===== src/rtl/flappy_pkg.sv =====
// Shared types and matrix geometry for the flappy pipe datapath.
package flappy_pkg;

    typedef enum logic [1:0] {
        IDLE = 2'd0,
        RUN  = 2'd1,
        DEAD = 2'd2
    } game_state_t;

    localparam int MATRIX_ROWS = 8;
    localparam int MATRIX_COLS = 8;
    localparam int SCORE_W     = 8;

endpackage


===== src/rtl/step_timer.sv =====
// Enable-gated modulo-STEP_CYCLES counter; strobes step_o on its last count.
module step_timer #(
    parameter int STEP_CYCLES = 4
) (
    input  logic clk_i,
    input  logic reset_i,
    input  logic enable_i,
    input  logic freeze_i,
    output logic step_o
);

    localparam int TW = (STEP_CYCLES > 1) ? $clog2(STEP_CYCLES) : 1;

    logic [TW-1:0] tick_q;
    logic [TW-1:0] tick_d;
    logic          at_end_s;

    assign at_end_s = (tick_q == TW'(STEP_CYCLES - 1));
    assign step_o   = at_end_s && enable_i && !freeze_i;

    // Next tick: hold while frozen or paused, wrap on the step cycle.
    always_comb begin
        tick_d = tick_q;
        if (freeze_i || !enable_i) begin
            tick_d = tick_q;
        end else if (at_end_s) begin
            tick_d = '0;
        end else begin
            tick_d = tick_q + TW'(1);
        end
    end

    // Tick register.
    always_ff @(posedge clk_i) begin
        if (reset_i) begin
            tick_q <= '0;
        end else begin
            tick_q <= tick_d;
        end
    end

endmodule


===== src/rtl/pipe_scroller.sv =====
// Scrolls sampled pipe patterns right-to-left, detects bird collision and
// counts pipes that have passed the bird column.
module pipe_scroller
    import flappy_pkg::*;
#(
    parameter int COLS        = MATRIX_COLS,
    parameter int ROWS        = MATRIX_ROWS,
    parameter int STEP_CYCLES = 4,
    parameter int GAP_COLS    = 3,
    parameter int BIRD_COL    = 1
) (
    input  logic                     Clock,
    input  logic                     reset,
    input  logic                     enable,
    input  logic [ROWS-1:0]          pattern,
    input  logic [$clog2(ROWS)-1:0]  bird_row,
    output logic                     pattern_take,
    output logic                     step,
    output logic [COLS*ROWS-1:0]     cols,
    output logic                     collision,
    output logic [SCORE_W-1:0]       score
);

    localparam int SPW = (GAP_COLS > 0) ? $clog2(GAP_COLS + 1) : 1;

    game_state_t           state_q;
    game_state_t           state_d;
    logic [COLS*ROWS-1:0]  cols_q;
    logic [COLS*ROWS-1:0]  cols_d;
    logic [SPW-1:0]        spawn_q;
    logic [SPW-1:0]        spawn_d;
    logic                  coll_q;
    logic                  coll_d;
    logic [SCORE_W-1:0]    score_q;
    logic [SCORE_W-1:0]    score_d;

    logic                  timer_step_s;
    logic                  hit_s;
    logic                  step_s;
    logic                  take_s;
    logic [ROWS-1:0]       bird_col_s;
    logic [ROWS-1:0]       entry_s;

    step_timer #(
        .STEP_CYCLES (STEP_CYCLES)
    ) u_step_timer (
        .clk_i    (Clock),
        .reset_i  (reset),
        .enable_i (enable),
        .freeze_i (state_q != RUN),
        .step_o   (timer_step_s)
    );

    assign bird_col_s = cols_q[BIRD_COL*ROWS +: ROWS];
    assign hit_s      = (state_q == RUN) && bird_col_s[bird_row];
    // A step that coincides with a hit never happens: the game ends instead.
    assign step_s     = timer_step_s && !hit_s;
    assign take_s     = step_s && (spawn_q == '0);
    assign entry_s    = take_s ? pattern : '0;

    assign step         = step_s;
    assign pattern_take = take_s;
    assign cols         = cols_q;
    assign collision    = coll_q;
    assign score        = score_q;

    // Game FSM and step datapath next-state.
    always_comb begin
        state_d = state_q;
        cols_d  = cols_q;
        spawn_d = spawn_q;
        coll_d  = coll_q;
        score_d = score_q;
        case (state_q)
            IDLE: begin
                if (enable) begin
                    state_d = RUN;
                end else begin
                    state_d = IDLE;
                end
            end
            RUN: begin
                if (hit_s) begin
                    state_d = DEAD;
                    coll_d  = 1'b1;
                end else if (step_s) begin
                    cols_d = {entry_s, cols_q[COLS*ROWS-1:ROWS]};
                    if (take_s) begin
                        spawn_d = SPW'(GAP_COLS);
                    end else begin
                        spawn_d = spawn_q - SPW'(1);
                    end
                    if ((bird_col_s != '0) && (score_q != {SCORE_W{1'b1}})) begin
                        score_d = score_q + SCORE_W'(1);
                    end else begin
                        score_d = score_q;
                    end
                end else begin
                    state_d = RUN;
                end
            end
            DEAD: begin
                state_d = DEAD;
            end
            default: begin
                state_d = IDLE;
            end
        endcase
    end

    // State and datapath registers.
    always_ff @(posedge Clock) begin
        if (reset) begin
            state_q <= IDLE;
            cols_q  <= '0;
            spawn_q <= '0;
            coll_q  <= 1'b0;
            score_q <= '0;
        end else begin
            state_q <= state_d;
            cols_q  <= cols_d;
            spawn_q <= spawn_d;
            coll_q  <= coll_d;
            score_q <= score_d;
        end
    end

endmodule

===== config.mk =====
export PLATFORM = ihp-sg13g2
export DESIGN_NAME = pipe_scroller
export DESIGN_NICKNAME = d
export VERILOG_FILES = /design/src/rtl/flappy_pkg.sv /design/src/rtl/step_timer.sv /design/src/rtl/pipe_scroller.sv
export SDC_FILE = /design/constraint.sdc
export NUM_CORES = 1
export LEC_CHECK = 0
export BUFFER_PORTS_ARGS = -buffer_cell sg13g2_buf_2
export CORE_MARGIN = 17
export CORE_UTILIZATION = 26
export DETAILED_ROUTE_END_ITERATION = 6
export SKIP_CTS_REPAIR_TIMING = 1
export SYNTH_ARGS = -nofsm -noshare
export SYNTH_HDL_FRONTEND = slang
export SYNTH_SLANG_ARGS = --single-unit

===== constraint.sdc =====
create_clock -name Clock -period 4.2 [get_ports Clock]
set_clock_uncertainty 0.2 [all_clocks]
set_input_delay 0.42 -clock Clock [delete_from_list [all_inputs] [get_ports Clock]]
set_output_delay 0.42 -clock Clock [all_outputs]
set_load 0.02 [all_outputs]

==> impl_metrics.env, run 1 <==
export IMPL_critPathKind="register to primary output"
export IMPL_yosys_register_bits=79
export IMPL_grt_pass1_vias=3079
export IMPL_synth_compound_gate_area_share_pct=11.4
export IMPL_gp_congestion=0.529
export IMPL_cp_arrival_ns=1.61
export IMPL_wl_metal4_um=97
export IMPL_row_count=41
export IMPL_critical_path_max_fanout=8
export IMPL_cp_required_ns=3.58
export IMPL_initialDrtViolationCount=138
export IMPL_clock_sinks=79
export IMPL_drc=0
export IMPL_ios=89
export IMPL_r2r_cells=10
export IMPL_slew_violations=0
export IMPL_cp_slowest_cell="mux4_1"
export IMPL_clock_latency_ns=0.30
export IMPL_yosys_area_share_simple_pct=20.5
export IMPL_start_kind="register"
export IMPL_ys_flop_type="dfrbpq_1"
export IMPL_layout_drive_gt1_share_pct=20.3
export IMPL_coreArea_sq_um=24400
export IMPL_finalCriticalPeriod_ns=2.23
export IMPL_synth_area_per_cell_sq_um=18.0
export IMPL_setup_viol=0
export IMPL_dr_pass1_iters=4
export IMPL_synth_comb_area_leader="simple AND/OR/NAND/NOR gates"
export IMPL_rsz0062_at_grt="false"
export IMPL_cts_inserted_buffers=17
export IMPL_grt_max_degree=17
export IMPL_syn2layout_area_growth_pct=31.6
export IMPL_synth_commonest_cells="102 x nand2_1, 79 x dfrbpq_1, 56 x a21oi_1, 24 x o21ai_1, 12 x nand2b_1"
export IMPL_min_path_cells=3
export IMPL_antenna_cells=0
export IMPL_tns_ns=0
export IMPL_synth_mux_area_share_pct=1.71
export IMPL_seq_area_frac_synth_pct=59.8
export IMPL_ir_drop_mv=5.66
export IMPL_yosysWarningCount=1
export IMPL_final_nets=567
export IMPL_wl_metal3_mm=5.98
export IMPL_r2r_slack_ns=1.98
export IMPL_netlist_area_sq_um=6480
export IMPL_track_usage_pct=5.15
export IMPL_worstMarginPinSlew_ns=0.503
export IMPL_timing_max_cap_violations=0
export IMPL_hold_path_startpoint="pattern[7]"
export IMPL_antenna_found_initial=0
export IMPL_htreeDepth=4
export IMPL_leakagePower_nw=1030
export IMPL_path_cells="mux2_1 -> mux4_1 -> nand2b_1 -> buf_1 -> nor3_1 -> buf_2"
export IMPL_num_vias=3012
export IMPL_relSlewSlack_pct=79.9
export IMPL_critPathMaxStageDelay_ns=0.24
export IMPL_taps=0
export IMPL_die_area_sq_um=36800
export IMPL_netlist_instances=359
export IMPL_violations="max-fanout violations"
export IMPL_die_w_um=192
export IMPL_synthDistinctLibCells=29
export IMPL_routed_wl_mm=13.8
export IMPL_worstSetupEndpointType="primary output"
export IMPL_drv_fanout=1
export IMPL_hold_viol=0
export IMPL_yosys_area_top_type_share_pct=59.8
export IMPL_die_h_um=192
export IMPL_grt_first_pass_wirelength_mm=20.9
export IMPL_viasPerCell=5.46
export IMPL_synth_xor_area_share_pct=0.897
export IMPL_dp_hpwl_mm=11.1
export IMPL_yosysMostFrequentCell="nand2_1"
export IMPL_power_density_nw_per_um2=219
export IMPL_fin_crit_sh_pct=53.2
export IMPL_wl_per_cell_um=24.9
export IMPL_drt_metal2_wl_mm=7.68
export IMPL_synth_top_cells_by_area="dfrbpq_1 60%, nand2_1 11%, a21oi_1 7.8%"
export IMPL_hold_path_end="cols[63]"
export IMPL_cts_tree="built"
export IMPL_yosys_area_top_type="dfrbpq_1"
export IMPL_r2r_start="cols[11]"
export IMPL_drtAntennaViolNets=0
export IMPL_r2r_end="cols[52]"
export IMPL_utilization_pct=34.9
export IMPL_clock_path_buffers=2
export IMPL_clkTransAtPathRegs_ns=0.03
export IMPL_initial_utilization_pct=26.5
export IMPL_max_freq_mhz=448
export IMPL_cts_root_buf="buf_8"
export IMPL_status="complete, but fails checks"
export IMPL_grt_overflow_total=0
export IMPL_io_buffers=88
export IMPL_hp_class="primary input to register"
[metal layers]
layer / GRT usage (%) / part of all wire (%) / vias up
Metal4: 0 / 0.71 / 2
Metal2: 12.9 / 56 / 1406
Metal5: 0 / 0.051 / -
Metal1: - / - / 1574
Metal3: 8.18 / 43 / 30
[cells in the final DEF (no fill, tap or decap), types with 2 or more instances in the layout]
cell type | netlist | final
a21oi_1 | 56 | 56
and4_1 | 2 | 2
buf_1 | 11 | 34
buf_16 | 0 | 16
buf_2 | 5 | 88
dfrbpq_1 | 79 | 79
inv_1 | 6 | 7
mux2_1 | 4 | 4
nand2_1 | 102 | 102
nand2b_1 | 12 | 12
nand3_1 | 11 | 11
nand3b_1 | 9 | 9
nor2_1 | 7 | 7
nor3_1 | 2 | 2
nor4_1 | 2 | 2
o21ai_1 | 24 | 24
or3_2 | 4 | 4
or4_1 | 2 | 2
tiehi | 1 | 79
xnor2_1 | 2 | 2
xor2_1 | 2 | 2
[registers in the layout, summed over array words and instances, names as in the netlist]
name and count:
cols 64, score 8, spawn_q 2, state_q 2, u_step_timer.tick_q 2, collision 1
[critical path, delay by kind of cell, from the launching register on]
family	cells	cell delay [ns]
DFF	1	0.23
and+or+nand+nor	2	0.36
buffers and inverters	2	0.34
muxes	2	0.38
[power by group]
| group | switching (W) | total (W) | internal [W] |
|---|---|---|---|
| Clock | 0.000240 | 0.000811 | 0.000570 |
| Combinational | 0.0000194 | 0.0000300 | 0.0000105 |
| Sequential | 0.000000821 | 0.00102 | 0.00102 |
| Total | 0.000260 | 0.00186 | 0.00160 |
[stage by stage]
step	hold slack (ns)	std cells	setup WS, ns	total power [W]	cell area [sq um]
finish	0.0885	552	1.97	0.00186	8520
global route	0.0768	552	1.78	0.00191	8520
detailed placement	0.0896	534	1.74	0.00106	7770
global placement	0.0790	534	1.83	0.00106	7770
CTS	0.0821	552	1.89	0.00187	8520
floorplan	0.0685	437	2.20	0.00105	7040
[area by class of cell]
| type | instances | area, sq um |
|---|---|---|
| multi-input cells | 247 | 2240 |
| flip-flops and latches | 79 | 3870 |
| fillers | 1614 | 15900 |
| inverters | 7 | 43.5 |
| clock inverters | 1 | 5.44 |
| clock buffers | 17 | 749 |
| tie cells | 79 | 573 |
| repair buffers | 122 | 1050 |
[logic make-up (layout without fill, tap and decap cells)]
family                    Yosys count  in the layout
other                               1             79
muxes                               5              5
buffers and inverters              32            147
AOI/OAI and AO/OA                  81             81
DFF                                79             79
xor gates and xnor gates            4              4
and+or+nand+nor                   157            157
[how the worst max path moves through the flow]
| stage | start | slack [ns] | cells after the start | to |
|---|---|---|---|---|
| 4_1_cts | cols[11] | 1.89 | 6 | pattern_take |
| 3_5_place_dp | bird_row[2] | 1.74 | 11 | cols[52] |
| 6_report | cols[11] | 1.97 | 6 | pattern_take |
| 2_1_floorplan | bird_row[2] | 2.20 | 7 | pattern_take |
| 3_3_place_gp | bird_row[2] | 1.83 | 11 | cols[48] |
| 5_1_grt | cols[10] | 1.78 | 10 | cols[52] |
(Power assumes the default switching activity.)
==> run 2, diff against run 1 <==
- clock period: 4.2 -> 2.2 ns (I/O delays scaled with it)
==> impl_metrics.env, run 2 (synthesized netlist as in run 1, its figures left out) <==
export IMPL_utilization_pct=35.8
export IMPL_cts_inserted_buffers=17
export IMPL_drc=0
export IMPL_coreArea_sq_um=24400
export IMPL_leakagePower_nw=1030
export IMPL_final_nets=583
export IMPL_grt_first_pass_wirelength_mm=21.5
export IMPL_gp_congestion=0.522
export IMPL_layout_drive_gt1_share_pct=20.2
export IMPL_num_vias=2933
export IMPL_status="complete, but fails checks"
export IMPL_largest_register_ffs=64
export IMPL_metal3_usage_pct=8.30
export IMPL_final_common_cell="nand2_1"
export IMPL_routed_wl_mm=14.1
export IMPL_finalNonFillerCells=568
export IMPL_nFillCells=1557
export IMPL_clock_latency_ns=0.29
export IMPL_cp_arrival_ns=1.53
export IMPL_track_usage_pct=5.29
export IMPL_grt_max_degree=17
export IMPL_violations="max-fanout violations"
export IMPL_grt_pass1_vias=3122
export IMPL_relSlewSlack_pct=77.3
export IMPL_worstMarginPinSlew_ns=0.569
export IMPL_row_count=41
export IMPL_antenna_cells=0
export IMPL_critPathKind="register to primary output"
export IMPL_die_area_sq_um=36800
export IMPL_taps=0
export IMPL_ios=89
export IMPL_fin_crit_sh_pct=88.6
export IMPL_dp_hpwl_mm=11.1
export IMPL_initial_utilization_pct=26.5
export IMPL_grtUsagemetal4_pct=0
export IMPL_viasPerCell=5.16
export IMPL_grt_overflow_total=0
export IMPL_globalRoute_busiestLayer="Metal2"
export IMPL_p_total_w=0.00358
export IMPL_syn2layout_area_growth_pct=35.0
export IMPL_dr_pass1_iters=4
export IMPL_mostFrequentLayoutCells="102 x nand2_1, 91 x buf_2, 79 x dfrbpq_1, 79 x tiehi, 56 x a21oi_1"
export IMPL_dpl_cell_count=539
export IMPL_grt_use_metal2_pct=13.4
export IMPL_slew_violations=0
export IMPL_r2r_slack_ns=0.29
export IMPL_tns_ns=0
export IMPL_hp_class="primary input to register"
export IMPL_start_kind="register"
export IMPL_io_buffers=88
export IMPL_cts_tree="built"
export IMPL_setup_viol=0
export IMPL_timing_max_cap_violations=0
export IMPL_die_h_um=192
export IMPL_worstSetupEndpointType="primary output"
export IMPL_antenna_found_initial=0
export IMPL_drv_fanout=1
export IMPL_clock_path_buffers=2
export IMPL_clkTransAtPathRegs_ns=0.03
export IMPL_r2r_cells=8
export IMPL_initialDrtViolationCount=108
export IMPL_min_path_cells=3
export IMPL_drtAntennaViolNets=0
export IMPL_wl_per_cell_um=24.8
export IMPL_ir_drop_mv=4.86
export IMPL_htreeDepth=4
export IMPL_finalCriticalPeriod_ns=1.95
export IMPL_hold_viol=0
export IMPL_power_density_nw_per_um2=409
export IMPL_critical_path_max_fanout=6
export IMPL_rsz0062_at_grt="false"
export IMPL_cp_required_ns=1.78
export IMPL_cts_root_buf="buf_8"
export IMPL_clock_sinks=79
export IMPL_die_w_um=192
export IMPL_max_freq_mhz=513
## run 2: final timing paths
kind,to,startpoint
min,state_q[0],bird_row[1]
min reg2reg,collision,collision
max reg2reg,cols[63],cols[11]
max,pattern_take,cols[11]
## run 2: area by class of cell
cell class | count | area [sq um] | share of cell area [%]
sequential | 79 | 3870 | 44.3
multi-input combinational | 247 | 2240 | 25.6
clock inverter | 1 | 5.44 | 0.0623
inverter | 7 | 43.5 | 0.498
clock buffer | 17 | 749 | 8.57
tie | 79 | 573 | 6.56
timing repair buffer | 138 | 1270 | 14.5
## run 2: where the power goes
part | switching, W | internal, W
Combinational | 0.0000390 | 0.0000295
Sequential | 0.00000161 | 0.00195
Clock | 0.000470 | 0.00109
## run 2: stage by stage
stage | cell area, sq um | setup WS (ns) | hold WS (ns)
after floorplan | 7040 | 0.604 | 0.0685
after detailed placement | 7810 | 0.340 | 0.0869
final | 8740 | 0.250 | 0.0279
after global placement | 7810 | 0.370 | 0.0792
after CTS | 8560 | 0.183 | -0.131
after global routing | 8740 | 0.0612 | 0.0399
## run 2: layer usage
metal | wire, um | share of wire, % | up-vias
Metal5 | 0 | 0 | -
Metal4 | 97 | 0.69 | 0
Metal3 | 6050 | 43 | 28
Metal2 | 7920 | 56 | 1286
Metal1 | - | - | 1619
## run 2: critical path: stages, from the launching register on
cell      delay (ns)
dfrbpq_1        0.24
mux2_1          0.15
mux4_1          0.24
nand2b_1        0.20
buf_1           0.17
nor3_1          0.10
buf_2           0.13
